--- config.mk ---
export PLATFORM = ihp-sg13g2
export DESIGN_NAME = sipo_absorb_ctrl
export DESIGN_NICKNAME = d
export VERILOG_FILES = /design/src/rtl/sipo_absorb_ctrl_pkg.sv /design/src/rtl/sipo_absorb_ctrl_sipo.sv /design/src/rtl/sipo_absorb_ctrl.sv
export SDC_FILE = /design/constraint.sdc
export NUM_CORES = 1
export LEC_CHECK = 0
export ABC_CLOCK_PERIOD_IN_PS = 1500
export BUFFER_PORTS_ARGS = -buffer_cell sg13g2_buf_1
export CAP_MARGIN = 5
export CELL_PAD_IN_SITES_DETAIL_PLACEMENT = 0
export CELL_PAD_IN_SITES_GLOBAL_PLACEMENT = 1
export CORE_AREA = 18 18 483 486
export CTS_CLUSTER_SIZE = 6
export DETAILED_ROUTE_END_ITERATION = 7
export DIE_AREA = 0 0 501 504
export GPL_ROUTABILITY_DRIVEN = 0
export GPL_TIMING_DRIVEN = 0
export PLACE_DENSITY_LB_ADDON = 0.1
export SYNTH_ARGS = -nofsm -noshare
export SYNTH_HDL_FRONTEND = slang
export SYNTH_SLANG_ARGS = --single-unit
--- constraint.sdc ---
create_clock -name clk -period 1.5 [get_ports clk]
set_input_delay 0.075 -clock clk [delete_from_list [all_inputs] [get_ports clk]]
set_output_delay 0.075 -clock clk [all_outputs]
set_load 0.05 [all_outputs]
--- src/rtl/sipo_absorb_ctrl_pkg.sv ---
// sipo_absorb_ctrl_pkg: shared Keccak absorb constants and the sequencer state type
package sipo_absorb_ctrl_pkg;
  localparam int SHAKE128_RATE = 1344;
  localparam int SHAKE256_RATE = 1088;
  localparam int WORD_W = 64;
  localparam logic [7:0] DOM_SHAKE = 8'h1F;
  localparam logic [7:0] PAD_END = 8'h80;
  typedef enum logic [1:0] {FILL, PAD, FULL} state_t;
endpackage

--- src/rtl/sipo_absorb_ctrl_sipo.sv ---
// sipo_absorb_ctrl_sipo: n-bit shift-in register, m bits per shift, first word ends at q[m-1:0]
// ports: clk, en (shift enable), din (word in), q (register contents)
module sipo_absorb_ctrl_sipo #(
  parameter int n = 1344,
  parameter int m = 64
) (
  input  logic         clk,
  input  logic         en,
  input  logic [m-1:0] din,
  output logic [n-1:0] q
);
  always_ff @(posedge clk)
    if (en) q <= {din, q[n-1:m]};
endmodule

--- src/rtl/sipo_absorb_ctrl.sv ---
// sipo_absorb_ctrl: SHAKE padding sequencer feeding the rate SIPO and handing blocks to the core
// ports: clk, rst_n; in_* word stream (valid/ready, last, byte count);
//        sipo_en/sipo_data shift interface; blk_valid/blk_last/blk_ready block handshake;
//        blk_data SIPO contents; busy while a message or its padding is in flight
module sipo_absorb_ctrl
  import sipo_absorb_ctrl_pkg::*;
#(
  parameter int N = SHAKE128_RATE,
  parameter int M = WORD_W,
  parameter logic [7:0] DOM = DOM_SHAKE
) (
  input  logic         clk,
  input  logic         rst_n,
  input  logic [M-1:0] in_data,
  input  logic         in_valid,
  input  logic         in_last,
  input  logic [3:0]   in_bytes,
  output logic         in_ready,
  output logic         sipo_en,
  output logic [M-1:0] sipo_data,
  output logic         blk_valid,
  output logic         blk_last,
  input  logic         blk_ready,
  output logic         busy,
  output logic [N-1:0] blk_data
);
  localparam int WORDS = N / M;
  localparam int B = M / 8;
  localparam int CW = $clog2(WORDS);
  state_t state;
  logic [CW-1:0] cnt;
  logic dom_pend, last_q;
  logic top, acc, short_last;
  logic [3:0] k;
  logic [M-1:0] keep, end_bit, last_word, pad_word;
  assign top = cnt == CW'(WORDS - 1);
  assign k = in_bytes > 4'(B) ? 4'(B) : in_bytes;
  assign short_last = in_last && k < 4'(B);
  assign keep = (M'(1) << {k, 3'b0}) - M'(1);
  assign end_bit = M'(PAD_END) << (M - 8);
  // the final rate byte gets 0x80 even when it also carries the domain byte
  assign last_word = (in_data & keep) | (M'(DOM) << {k, 3'b0}) | (top ? end_bit : '0);
  assign pad_word = (dom_pend ? M'(DOM) : '0) | (top ? end_bit : '0);
  assign in_ready = state == FILL;
  assign acc = in_ready && in_valid;
  assign sipo_en = acc || state == PAD;
  assign sipo_data = state == PAD ? pad_word : !acc ? '0 : short_last ? last_word : in_data;
  assign blk_valid = state == FULL;
  assign blk_last = blk_valid && last_q;
  assign busy = state != FILL || cnt != '0;
  always_ff @(posedge clk or negedge rst_n)
    if (!rst_n) begin
      state <= FILL;
      cnt <= '0;
      dom_pend <= 1'b0;
      last_q <= 1'b0;
    end else
      case (state)
        FILL:
          if (acc) begin
            cnt <= top ? cnt : cnt + CW'(1);
            // a full last word leaves the domain byte for a following pad word
            dom_pend <= in_last && !short_last;
            last_q <= top && short_last;
            state <= top ? FULL : in_last ? PAD : FILL;
          end
        PAD: begin
          cnt <= top ? cnt : cnt + CW'(1);
          dom_pend <= 1'b0;
          last_q <= top;
          state <= top ? FULL : PAD;
        end
        FULL:
          if (blk_ready) begin
            cnt <= '0;
            last_q <= 1'b0;
            state <= last_q ? FILL : dom_pend ? PAD : FILL;
          end
        default: state <= FILL;
      endcase
  sipo_absorb_ctrl_sipo #(.n(N), .m(M)) u_sipo (
    .clk(clk),
    .en(sipo_en),
    .din(sipo_data),
    .q(blk_data)
  );
endmodule
==> results of run 1 <==
cells by family after synthesis:
kind of cell	after synthesis	share of synthesized area, %
buffers and inverters	218	4.779
other	1	0.007502
AO/OA/AOI/OAI	149	1.607
multiplexers	1276	23.93
flip-flops	1353	68.51
AND/OR/NAND/NOR	124	1.165
sequential cells by signal, indices dropped and copies added, names as in the netlist:
signal,flops
state,2
last_q,1
cnt,5
dom_pend,1
u_sipo.q,1344
report_power, final:
group / internal (µW) / switching (µW)
clock network: 32700 / 13200
registers: 68100 / 6700
logic: 24700 / 39300
total: 125000 / 59200
metrics by stage:
stage	cells	power [µW]	util (%)	cell area [µm²]
3_5_place_dp	6099	136500	54.79	118400
2_1_floorplan	4464	117900	-	106500
3_3_place_gp	5945	134700	54.27	117200
6_report	6665	184700	64.23	138700
5_1_grt	6665	190400	64.23	138700
4_1_cts	6620	184000	63.65	137500
per-layer routing:
layer	vias to the layer above	share of wire, %	track usage (%)
Metal1	17944	-	-
Metal2	15828	52	31.20
Metal3	833	44	20.68
Metal4	46	3.7	0.8462
Metal5	-	0.12	0.001335
cell type report:
cell class	count	area, µm²
tie cells	1344	9754
multi-input cells	1549	26090
flip-flops and latches	1353	66290
plain buffers	191	4601
fillers	9796	77280
inverters	24	156.0
clock buffers	338	15310
repair buffers	1866	16550
worst register-to-register path, stage delays in order, from the launching register on:
cell and delay, ns:
dfrbpq_2 0.19, buf_8 0.08, nor2_2 0.10, buf_2 0.11
and2_1 0.10, buf_8 0.10, buf_2 0.08, buf_8 0.07
buf_1 0.07, nand3_1 0.10, buf_1 0.09, buf_1 0.07
buf_1 0.07, buf_1 0.07, buf_1 0.06, buf_1 0.07
buf_1 0.07, buf_1 0.07, o21ai_1 0.03
cells in the final DEF (no fill, tap or decap), drive strengths merged:
cell / instances
nor4: 2
a21o: 54
nor2: 8
dlygate4sd3: 66
nor2b: 2
nand2b: 5
or2: 4
nand2: 33
a22oi: 1
tiehi: 1344
nand3b: 1
dfrbpq: 1353
nand4: 3
or4: 1
and3: 2
a21oi: 43
inv: 24
o21ai: 51
buf: 2329
mux2: 1276
nor3: 12
nand3: 21
or3: 2
and2: 28
what timing repair did:
action                     in CTS  in global routing
gates resized for setup       321                170
hold buffers                   67                  0
setup buffers                 118                 70
hold endpoints to repair       70                  0
pin swaps                      37                 18
setup endpoints to repair     182                599
worst max path at each step:
stage	startpoint	end	slack [ns]	cells past startpoint
floorplan	state[1]	u_sipo.q[1330]	-0.1	7
global placement	state[1]	sipo_data[44]	0.19	7
detailed placement	state[0]	u_sipo.q[1121]	-0.54	10
CTS	state[1]	sipo_data[31]	-0.21	10
global route	state[1]	sipo_data[13]	-0.32	11
finish	state[1]	u_sipo.q[1293]	-0.23	18
==> tab_implementation.tex, run 1 <==
\begin{tabular}{lr}
\hline
Metric & Value \\
\hline
\multicolumn{2}{l}{\textbf{Timing}} \\
\quad Final critical-path setup slack & -0.2292 ns \\
\quad Tmin final & 1.729 ns \\
\quad \# setup viols final & 67 \\
\quad Setup repair after global routing missed its margin & true \\
\quad Tightest Pin Transition & 0.5633 ns \\
\quad Final Hold Fails & 0 \\
\quad Worst hold slack across all endpoints & 0.1970 ns \\
\quad Part of the cycle the worst path needs & 115.3\% \\
\quad Max-fanout violation count & 1 \\
\quad Setup TNS & -6.399 ns \\
\quad Number of pins with negative max-slew slack in the final report & 0 \\
\quad Upper clock frequency limit & 578.3 MHz \\
\quad Worst clock skew & 0.01150 ns \\
\quad Headroom to the max-slew limit & 77.54\% \\
\multicolumn{2}{l}{\textbf{Floorplanning}} \\
\quad Die boundary height & 504 µm \\
\quad Horizontal extent of the die & 501 µm \\
\quad Number of tapcells & 0 \\
\quad Number of rows in the core area & 123 \\
\quad Std-Cell Core Area & 216000 µm² \\
\quad Area of the die & 252500 µm² \\
\quad Ports placed on the boundary & 1486 \\
\quad Initial cell density of the core & 44.78\% \\
\multicolumn{2}{l}{\textbf{Critical path}} \\
\quad Critical path required time & 1.79 ns \\
\quad Critical path arrival & 2.02 ns \\
\quad Nature of the critical path startpoint & flip-flop \\
\quad R2r setup slk & -0.23 ns \\
\quad Max incr delay on CP & 0.19 ns \\
\quad Launching point of the worst reg2reg path & state[1] \\
\quad Worst Path Max Fanout & 4 \\
\quad Number of cells traversed by the worst register-to-register path & 18 \\
\quad Category of cells accounting for the largest share of critical-path delay & buffers and inverters \\
\quad CP Capture Type & flip-flop \\
\quad Crit-path cells & buf\_8 > nor2\_2 > buf\_2 > and2\_1 > buf\_8 > buf\_2 > buf\_8 > buf\_1 > nand3\_1 > buf\_1 > buf\_1 > buf\_1 > buf\_1 > buf\_1 > buf\_1 > buf\_1 > buf\_1 > o21ai\_1 \\
\quad Worst path most repeated cell & buf\_1 \\
\quad Worst reg2reg endpoint & u\_sipo.q[1293] \\
\quad Sum of buffers and inverters on the critical path & 14 \\
\quad Category of the critical setup timing path & reg2reg \\
\quad Critical path's slowest cell & dfrbpq\_2 \\
\multicolumn{2}{l}{\textbf{Route}} \\
\quad WL final & 265100 µm \\
\quad Final routed DRC violation total & 0 \\
\quad Length of routed wiring on Metal2 & 138800 µm \\
\quad Initial detailed-routing violation count & 1941 \\
\quad First-pass detailed-route iteration total & 5 \\
\quad Via count normalized by instance count & 5.199 \\
\quad Routed via count & 34651 \\
\quad Metal3 Wirelength & 116100 µm \\
\quad DR WL/cell & 39.77 µm \\
\quad DR WL Metal4 & 9872 µm \\
\quad Detail Route Antenna Nets & 0 \\
\multicolumn{2}{l}{\textbf{Yosys}} \\
\quad Post-synth top flop & dfrbpq\_1 \\
\quad Number of distinct library cells after synthesis & 33 \\
\quad Syn Inst Count & 3121 \\
\quad Leading post-synthesis cells by cell area & dfrbpq\_1 (69\%), mux2\_1 (24\%), buf\_8 (3.5\%), buf\_16 (0.80\%), a21o\_1 (0.71\%) \\
\quad Share of synthesized area occupied by flip-flops and latches & 68.51\% \\
\quad Seq cells post-synth & 1353 \\
\quad Yosys synthesis warning count & 1 \\
\quad Fraction of post-synthesis cell area in the top cell type by area & 68.51\% \\
\quad Largest area contributor in the synthesized netlist & dfrbpq\_1 \\
\quad Most frequently used cell type in the post-synthesis netlist & dfrbpq\_1 \\
\quad Mean cell area of the mapped netlist & 31.00 µm² \\
\quad Commonest cells post-synth & dfrbpq\_1 (1353), mux2\_1 (1276), buf\_8 (143), a21o\_1 (54), o21ai\_1 (51) \\
\quad Netlist Area Pre-Place & 96750 µm² \\
\multicolumn{2}{l}{\textbf{Power and ir drop}} \\
\quad Worst IR Drop VDD & 31.39 mV \\
\quad Pleak & 6.077 µW \\
\quad Areal power density over the cells & 1331 nW/µm² \\
\multicolumn{2}{l}{\textbf{Clock tree}} \\
\quad CTS Buf Count & 307 \\
\quad Clk buf depth & 4 \\
\quad Clock input transition at the sequential cells of the worst setup and hold paths & 0.02 ns \\
\quad TritonCTS clock tree & done \\
\quad Clock insertion delay at the later pin of the skew report & 0.42 ns \\
\quad Root buf cell & buf\_16 \\
\quad Clock sink total & 1353 \\
\quad CTS H-Tree Depth & 6 \\
\multicolumn{2}{l}{\textbf{Job}} \\
\quad Max-cap viol count & 0 \\
\multicolumn{2}{l}{\textbf{Global route}} \\
\quad Overall overflow remaining after global route & 0 \\
\quad Global Route Usage Sum & 12.94\% \\
\quad Wire length of the first global-routing pass & 350700 µm \\
\quad Via count of the first global-routing pass & 35432 \\
\quad Antenna violations before repair & 1 \\
\quad Pin count of the biggest net entering global routing & 17 \\
\multicolumn{2}{l}{\textbf{Placed design}} \\
\quad Count of input and output buffers & 1481 \\
\quad Detailed-placement wirelength estimate & 219300 µm \\
\quad Worst setup slack after placement & -0.5421 ns \\
\multicolumn{2}{l}{\textbf{Finish}} \\
\quad Ratio of cells with drive above 1 in the final layout & 11.78\% \\
\quad Fin nets & 6709 \\
\quad Relative area change from synthesis to final layout & 43.41\% \\
\quad Antenna diode instance count & 0 \\
\multicolumn{2}{l}{\textbf{Outcome}} \\
\quad Failing checks & fanout limit, setup timing \\
\quad Run status & complete, but fails checks \\
\multicolumn{2}{l}{\textbf{Worst hold path}} \\
\quad Hold Path Origin & in\_data[49] \\
\quad Class of the tightest hold or removal check & in2reg \\
\quad Number of instances on the worst hold path & 8 \\
\quad Endpoint of the worst hold path & u\_sipo.q[1329] \\
\hline
\end{tabular}
Note: power is estimated with default switching activity, not from simulation.
==> inputs of run 2 (changes only) <==
--- a/config.mk
+++ b/config.mk
@@ -5,15 +5,14 @@
 export SDC_FILE = /design/constraint.sdc
 export NUM_CORES = 1
 export LEC_CHECK = 0
-export ABC_CLOCK_PERIOD_IN_PS = 1500
+export ABC_CLOCK_PERIOD_IN_PS = 1400
 export BUFFER_PORTS_ARGS = -buffer_cell sg13g2_buf_1
 export CAP_MARGIN = 5
 export CELL_PAD_IN_SITES_DETAIL_PLACEMENT = 0
 export CELL_PAD_IN_SITES_GLOBAL_PLACEMENT = 1
-export CORE_AREA = 18 18 483 486
+export CORE_UTILIZATION = 41
 export CTS_CLUSTER_SIZE = 6
 export DETAILED_ROUTE_END_ITERATION = 7
-export DIE_AREA = 0 0 501 504
 export GPL_ROUTABILITY_DRIVEN = 0
 export GPL_TIMING_DRIVEN = 0
 export PLACE_DENSITY_LB_ADDON = 0.1
==> constraint.sdc (replaced) <==
create_clock -name clk -period 1.4 [get_ports clk]
set_input_delay 0.07 -clock clk [delete_from_list [all_inputs] [get_ports clk]]
set_output_delay 0.07 -clock clk [all_outputs]
set_load 0.05 [all_outputs]
==> run 2 against run 1 <==
Net effect: the run still ends with fanout limit, setup timing unresolved; global-route usage shrank 0.74 points; critical path depth grew 2; die area grew 7.4%; core utilization shrank 5.2 points; sequential cell count is the same; wire length shrank 0.13%; via count shrank 2.7%; cell area shrank 0.12%; hold slack lost 0.045 ns; combinational power grew 6.6%.
==> tab_implementation.tex, run 2 (synthesis gave the netlist of run 1 again) <==
\begin{tabular}{lr}
\hline
Metric & Value \\
\hline
\multicolumn{2}{l}{\textbf{Outcome}} \\
\quad Run status & complete, but fails checks \\
\quad Failing checks & fanout limit, setup timing \\
\multicolumn{2}{l}{\textbf{Finish}} \\
\quad Top Registers & u\_sipo.q x1344, cnt x5, state x2 \\
\quad Ratio of cells with drive above 1 in the final layout & 12.28\% (+0.50 points) \\
\quad Relative area change from synthesis to final layout & 43.24\% \\
\quad Number of filler cells placed in the layout & 11433 (+17\%) \\
\quad Flip-flop count of the largest register, all copies and words added & 1344 (unchanged) \\
\quad Antenna diode instance count & 0 (unchanged) \\
\quad Register with the highest flop count & u\_sipo.q \\
\quad Leading cell types in the layout, fill and taps excluded & buf\_1 (1564), dfrbpq\_1 (1352), tiehi (1344) \\
\quad Fin nets & 6697 (-0.18\%) \\
\quad Most common cell after layout, fill and taps aside & buf\_1 \\
\quad Cell area after layout & 138600 µm² (-0.12\%) \\
\multicolumn{2}{l}{\textbf{Job}} \\
\quad Max-cap viol count & 0 (unchanged) \\
\multicolumn{2}{l}{\textbf{Critical path}} \\
\quad Critical path's slowest cell & buf\_1 \\
\quad CP Capture Type & flip-flop \\
\quad Worst path most repeated cell & buf\_1 \\
\quad Worst Path Max Fanout & 8 (+4) \\
\quad Crit-path cells & buf\_1 > nand2b\_1 > buf\_4 > buf\_8 > buf\_2 > buf\_4 > buf\_1 > a21oi\_1 > nor2\_2 > buf\_1 > buf\_1 > buf\_1 > buf\_1 > buf\_1 > buf\_1 > buf\_1 > buf\_1 > buf\_1 > buf\_1 > a21o\_1 \\
\quad Category of the critical setup timing path & in2reg \\
\quad Critical path arrival & 2.13 ns (+0.11 ns) \\
\quad Nature of the critical path startpoint & input pin \\
\quad Sum of buffers and inverters on the critical path & 16 (+2) \\
\quad Critical path required time & 1.72 ns (-0.07 ns) \\
\quad Max incr delay on CP & 0.26 ns (+0.07 ns) \\
\quad R2r setup slk & -0.39 ns (-0.16 ns) \\
\quad Category of cells accounting for the largest share of critical-path delay & buffers and inverters \\
\multicolumn{2}{l}{\textbf{Power and ir drop}} \\
\quad Worst IR Drop VDD & 30.71 mV (-2.2\%) \\
\quad Areal power density over the cells & 1427 nW/µm² (+7.2\%) \\
\quad Pleak & 7.227 µW (+19\%) \\
\multicolumn{2}{l}{\textbf{Clock tree}} \\
\quad Clk buf depth & 4 (unchanged) \\
\quad Clock sink total & 1353 (unchanged) \\
\quad TritonCTS clock tree & done \\
\quad Clock insertion delay at the later pin of the skew report & 0.44 ns (+0.02 ns) \\
\quad Clock input transition at the sequential cells of the worst setup and hold paths & 0.02 ns (about the same) \\
\quad Root buf cell & buf\_16 \\
\quad CTS Buf Count & 307 (unchanged) \\
\quad CTS H-Tree Depth & 6 (unchanged) \\
\multicolumn{2}{l}{\textbf{Global route}} \\
\quad Via count of the first global-routing pass & 35613 (+0.51\%) \\
\quad Wire length of the first global-routing pass & 353000 µm (+0.65\%) \\
\quad Global Route Usage Sum & 12.20\% (-0.74 points) \\
\quad Pin count of the biggest net entering global routing & 17 (unchanged) \\
\quad Overall overflow remaining after global route & 0 (unchanged) \\
\quad Antenna violations before repair & 3 (+2) \\
\multicolumn{2}{l}{\textbf{Route}} \\
\quad DR WL/cell & 39.79 µm (about the same) \\
\quad Initial detailed-routing violation count & 1574 (-19\%) \\
\quad First-pass detailed-route iteration total & 5 (unchanged) \\
\quad Final routed DRC violation total & 0 (unchanged) \\
\quad Detail Route Antenna Nets & 0 (unchanged) \\
\quad Routed via count & 33703 (-2.7\%) \\
\quad WL final & 264700 µm (-0.13\%) \\
\quad Via count normalized by instance count & 5.066 (-2.6\%) \\
\multicolumn{2}{l}{\textbf{Floorplanning}} \\
\quad Horizontal extent of the die & 520.8 µm (+3.9\%) \\
\quad Number of rows in the core area & 128 (+4.1\%) \\
\quad Std-Cell Core Area & 234800 µm² (+8.7\%) \\
\quad Initial cell density of the core & 41.20\% (-3.6 points) \\
\quad Die boundary height & 520.8 µm (+3.3\%) \\
\quad Number of tapcells & 0 (unchanged) \\
\quad Ports placed on the boundary & 1486 (unchanged) \\
\quad Area of the die & 271200 µm² (+7.4\%) \\
\multicolumn{2}{l}{\textbf{Timing}} \\
\quad Max-fanout violation count & 1 (unchanged) \\
\quad Tightest Pin Transition & 0.5349 ns (-0.02843 ns) \\
\quad Final critical-path setup slack & -0.4162 ns (-0.1870 ns) \\
\quad Worst clock skew & 0.01437 ns (+0.002865 ns) \\
\quad Setup TNS & -13.85 ns (-7.448 ns) \\
\quad Upper clock frequency limit & 550.6 MHz \\
\quad Number of pins with negative max-slew slack in the final report & 0 (unchanged) \\
\quad Headroom to the max-slew limit & 78.67\% (+1.1 points) \\
\quad Setup repair after global routing missed its margin & true \\
\quad \# setup viols final & 72 (+7.5\%) \\
\quad Part of the cycle the worst path needs & 129.7\% \\
\quad Final Hold Fails & 0 (unchanged) \\
\quad Worst hold slack across all endpoints & 0.1520 ns (-0.04503 ns) \\
\quad Tmin final & 1.816 ns \\
\multicolumn{2}{l}{\textbf{Placed design}} \\
\quad Detailed-placement wirelength estimate & 221800 µm (+1.1\%) \\
\quad Count of input and output buffers & 1481 (unchanged) \\
\quad Cell area after placement & 118500 µm² (+0.12\%) \\
\multicolumn{2}{l}{\textbf{Worst hold path}} \\
\quad Class of the tightest hold or removal check & in2reg \\
\hline
\end{tabular}
run 2: cell count changes in the layout (fill, tap and decap cells not counted), sizes merged:
cell | previous run | this run
buf | 2329 | 2317
run 2: final cells by class:
| cell class | count | area, µm² | share of cell area, % |
|---|---|---|---|
| Sequential cell | 1353 | 66280 | 47.83 |
| Tie cell | 1344 | 9754 | 7.039 |
| Multi-Input combinational cell | 1549 | 26070 | 18.81 |
| Timing Repair Buffer | 1851 | 16280 | 11.75 |
| Inverter | 24 | 147.0 | 0.1061 |
| Clock buffer | 338 | 15310 | 11.05 |
| Buffer | 194 | 4728 | 3.412 |
run 2: tightest hold or removal path, stage by stage:
cell and delay, ns:
buf_2 0.09, nor4_2 0.11, o21ai_1 0.13, buf_1 0.07
nand3_1 0.06
run 2: routing by layer:
metal	vias up	global-route usage, %	routed length, µm
Metal2	15177	26.82	128400
Metal1	17919	-	-
Metal3	587	21.78	130000
Metal5	-	0	118
Metal4	20	0.5563	6244
run 2: power by group:
part | internal [µW] | switching (µW)
combinational | 26400 | 41900
clock | 35000 | 14100
sequential | 73000 | 7420
total | 134000 | 63400
run 2: timing repair:
action,in CTS,in global routing
gates cloned,0,0
setup endpoints to repair,1003,654
hold buffers,65,1
hold endpoints to repair,67,1
setup buffers,147,30
resized for setup,339,158
pin swaps,35,11
run 2: final timing paths:
kind                                startpoint  cells after the start              to
worst max-delay path                   in_last                     20  u_sipo.q[1334]
worst min-delay path               in_bytes[1]                      5  u_sipo.q[1280]
worst max register to register        state[1]                     19  u_sipo.q[1282]
worst min register to register  u_sipo.q[1245]                      2  u_sipo.q[1245]
max in group asynchronous                rst_n                      3          cnt[4]
min in group asynchronous                rst_n                      2        state[1]
run 2: per-stage QoR:
stage,std cells,worst slack (ns),util (%),total power [µW]
after floorplan,4464,-0.1995,-,126400
after global routing,6653,-0.4428,59.02,204100
after global placement,5945,-0.02074,49.99,144800
after CTS,6636,-0.4350,58.65,197600
final,6653,-0.4162,59.02,197700
after detailed placement,6099,-0.7095,50.47,146600
==> inputs of run 3 (changes only) <==
--- a/config.mk
+++ b/config.mk
@@ -8,13 +8,14 @@
 export ABC_CLOCK_PERIOD_IN_PS = 1400
 export BUFFER_PORTS_ARGS = -buffer_cell sg13g2_buf_1
 export CAP_MARGIN = 5
-export CELL_PAD_IN_SITES_DETAIL_PLACEMENT = 0
-export CELL_PAD_IN_SITES_GLOBAL_PLACEMENT = 1
-export CORE_UTILIZATION = 41
+export CELL_PAD_IN_SITES_DETAIL_PLACEMENT = 1
+export CELL_PAD_IN_SITES_GLOBAL_PLACEMENT = 2
+export CORE_UTILIZATION = 35
 export CTS_CLUSTER_SIZE = 6
 export DETAILED_ROUTE_END_ITERATION = 7
 export GPL_ROUTABILITY_DRIVEN = 0
 export GPL_TIMING_DRIVEN = 0
+export HOLD_SLACK_MARGIN = 0.02
 export PLACE_DENSITY_LB_ADDON = 0.1
 export SYNTH_ARGS = -nofsm -noshare
 export SYNTH_HDL_FRONTEND = slang
==> run 3 against run 2 <==
Net effect: the run still ends with fanout limit, setup timing unresolved; via count up 2.6%; combinational power grew 18%; critical path depth shrank 3; cell area increased by 5.5%; clock power hardly changed; clock-buffer cell count unchanged; hold slack better by 0.0019 ns; critical endpoint is now u_sipo.q[1330].
==> tab_implementation.tex, run 3 (synthesis gave the netlist of run 1 again) <==
\begin{tabular}{lr}
\hline
Metric & Value \\
\hline
\multicolumn{2}{l}{\textbf{Floorplanning}} \\
\quad Number of tapcells & 0 (unchanged) \\
\quad Area of the die & 314400 µm² (+16\%) \\
\quad Die boundary height & 560.8 µm (+7.7\%) \\
\quad Horizontal extent of the die & 560.8 µm (+7.7\%) \\
\quad Initial cell density of the core & 35.32\% (-5.9 points) \\
\quad Number of rows in the core area & 138 (+7.8\%) \\
\quad Ports placed on the boundary & 1486 (unchanged) \\
\quad Std-Cell Core Area & 273900 µm² (+17\%) \\
\multicolumn{2}{l}{\textbf{Critical path}} \\
\quad Max incr delay on CP & 0.19 ns (-0.07 ns) \\
\quad Critical path required time & 1.72 ns (about the same) \\
\quad Critical path's slowest cell & dfrbpq\_2 \\
\quad Worst path most repeated cell & buf\_1 \\
\quad R2r setup slk & -0.28 ns (+0.11 ns) \\
\quad CP Capture Type & flip-flop \\
\quad Nature of the critical path startpoint & flip-flop \\
\quad Critical path arrival & 2.00 ns (-0.13 ns) \\
\quad Category of the critical setup timing path & reg2reg \\
\quad Worst Path Max Fanout & 8 (unchanged) \\
\quad Crit-path cells & buf\_8 > nor2\_2 > nand2\_2 > buf\_8 > buf\_16 > buf\_16 > buf\_16 > nor3\_2 > buf\_1 > buf\_1 > buf\_1 > buf\_1 > buf\_1 > buf\_1 > buf\_1 > buf\_1 > a21o\_1 \\
\multicolumn{2}{l}{\textbf{Power and ir drop}} \\
\quad Worst IR Drop VDD & 26.78 mV (-13\%) \\
\quad Areal power density over the cells & 1435 nW/µm² (+0.55\%) \\
\quad Pleak & 8.898 µW (+23\%) \\
\multicolumn{2}{l}{\textbf{Finish}} \\
\quad Sequential Area & 66280 µm² (unchanged) \\
\quad Ratio of cells with drive above 1 in the final layout & 13.43\% (+1.1 points) \\
\quad Register with the highest flop count & u\_sipo.q \\
\quad Number of filler cells placed in the layout & 15794 (+38\%) \\
\quad Fin nets & 6800 (+1.5\%) \\
\quad Total area of multi-input combinational cells & 26090 µm² (about the same) \\
\quad Flip-flop count of the largest register, all copies and words added & 1344 (unchanged) \\
\quad Cell area after layout & 146200 µm² (+5.5\%) \\
\quad Top Registers & u\_sipo.q x1344, cnt x5, state x2 \\
\quad Most common cell after layout, fill and taps aside & buf\_1 \\
\quad Relative area change from synthesis to final layout & 51.12\% \\
\quad Antenna diode instance count & 0 (unchanged) \\
\quad Leading cell types in the layout, fill and taps excluded & buf\_1 (1575), dfrbpq\_1 (1352), tiehi (1344) \\
\multicolumn{2}{l}{\textbf{Placed design}} \\
\quad Count of input and output buffers & 1481 (unchanged) \\
\quad Detailed-placement wirelength estimate & 238600 µm (+7.6\%) \\
\quad Cell area after placement & 118500 µm² (unchanged) \\
\quad Worst setup slack after placement & -0.7223 ns (-0.01280 ns) \\
\multicolumn{2}{l}{\textbf{Clock tree}} \\
\quad CTS Buf Count & 307 (unchanged) \\
\quad TritonCTS clock tree & done \\
\quad Clock insertion delay at the later pin of the skew report & 0.44 ns (about the same) \\
\quad Root buf cell & buf\_16 \\
\quad Clk buf depth & 4 (unchanged) \\
\quad Clock input transition at the sequential cells of the worst setup and hold paths & 0.02 ns (about the same) \\
\quad CTS H-Tree Depth & 6 (unchanged) \\
\quad Clock sink total & 1353 (unchanged) \\
\multicolumn{2}{l}{\textbf{Timing}} \\
\quad Tightest Pin Transition & 0.5306 ns (-0.004220 ns) \\
\quad Setup repair after global routing missed its margin & true \\
\quad \# setup viols final & 690 (+860\%) \\
\quad Final Hold Fails & 0 (unchanged) \\
\quad Headroom to the max-slew limit & 78.84\% (+0.17 points) \\
\quad Number of pins with negative max-slew slack in the final report & 0 (unchanged) \\
\quad Worst clock skew & 0.009495 ns (-0.004870 ns) \\
\quad Tmin final & 1.682 ns (-0.1340 ns) \\
\quad Final critical-path setup slack & -0.2822 ns (+0.1340 ns) \\
\quad Upper clock frequency limit & 594.5 MHz (+8.0\%) \\
\quad Max-fanout violation count & 1 (unchanged) \\
\quad Part of the cycle the worst path needs & 120.2\% (-9.6 points) \\
\multicolumn{2}{l}{\textbf{Route}} \\
\quad Routed via count & 34584 (+2.6\%) \\
\quad Via count normalized by instance count & 5.119 (+1.0\%) \\
\quad First-pass detailed-route iteration total & 5 (unchanged) \\
\quad DR WL/cell & 42.56 µm (+7.0\%) \\
\quad Initial detailed-routing violation count & 1442 (-8.4\%) \\
\quad WL final & 287600 µm (+8.6\%) \\
\quad Final routed DRC violation total & 0 (unchanged) \\
\quad Detail Route Antenna Nets & 0 (unchanged) \\
\multicolumn{2}{l}{\textbf{Global route}} \\
\quad Overall overflow remaining after global route & 0 (unchanged) \\
\quad Wire length of the first global-routing pass & 373600 µm (+5.8\%) \\
\quad Antenna violations before repair & 0 (-3) \\
\quad Global Route Usage Sum & 11.18\% (-1.0 points) \\
\quad Pin count of the biggest net entering global routing & 17 (unchanged) \\
\quad Via count of the first global-routing pass & 36288 (+1.9\%) \\
\multicolumn{2}{l}{\textbf{Outcome}} \\
\quad Run status & complete, but fails checks \\
\quad Failing checks & fanout limit, setup timing \\
\multicolumn{2}{l}{\textbf{Job}} \\
\quad Max-cap viol count & 0 (unchanged) \\
\multicolumn{2}{l}{\textbf{Worst hold path}} \\
\quad Class of the tightest hold or removal check & in2reg \\
\hline
\end{tabular}
[run 3: changes by cell type in the layout (fill, tap and decap cells not counted), sizes merged]
cell	delta
dlygate4sd3	+5
buf	+98
[run 3: what timing repair did]
item | 4_1_cts | 5_1_grt
gates resized for setup | 385 | 606
endpoints found under the setup margin | 1113 | 798
hold buffers | 70 | 1
endpoints found under the hold margin | 70 | 1
cloned | 0 | 0
pin swaps | 40 | 19
setup buffers | 137 | 194
[run 3: path summary, 6_finish.rpt]
check,startpoint,depth (start not counted),to
max,state[1],17,u_sipo.q[1330]
min,in_data[48],8,u_sipo.q[1328]
max reg2reg,state[1],17,u_sipo.q[1330]
min reg2reg,u_sipo.q[1246],2,u_sipo.q[1246]
max in group asynchronous,rst_n,3,cnt[2]
min in group asynchronous,rst_n,2,state[1]
[run 3: critical path: cells and delay by family (launching register included)]
kind	cells	cell delay, ns
buffers and inverters	13	0.99
DFF	1	0.19
AOI/OAI and AO/OA	1	0.06
and+or+nand+nor	3	0.34
[run 3: layout make-up]
type,count,area share (%)
clock buffers,338,10.47
plain buffers,157,3.209
tie cells,1344,6.672
flip-flops and latches,1353,45.34
multi-input cells,1549,17.84
repair buffers,1991,16.36
inverters,24,0.1055
[run 3: stage by stage]
step	TNS, ns	hold slack [ns]	instances	power, µW	utilization [%]
3_5_place_dp	-137.89	0.2543	6099	147700	43.26
6_report	-24.65	0.1539	6756	209700	53.37
3_3_place_gp	0	0.2504	5945	145700	42.85
5_1_grt	-89.19	0.08739	6756	216800	53.37
4_1_cts	-20.45	0.03831	6624	199100	50.30
2_1_floorplan	-1.228	0.1670	4464	126400	-
[run 3: power breakdown]
part / total, µW / internal (µW) / switching, µW
sequential: 80200 / 73000 / 7180
clock: 49200 / 35000 / 14200
combinational: 80400 / 35600 / 44800
[run 3: routing by layer]
metal   GRT usage (%)  up-vias  routed length, µm
Metal1              -    18181                  -
Metal4         0.3063        8               4756
Metal3          18.29      345             128400
Metal5              0        -                 41
Metal2          26.83    16050             154300
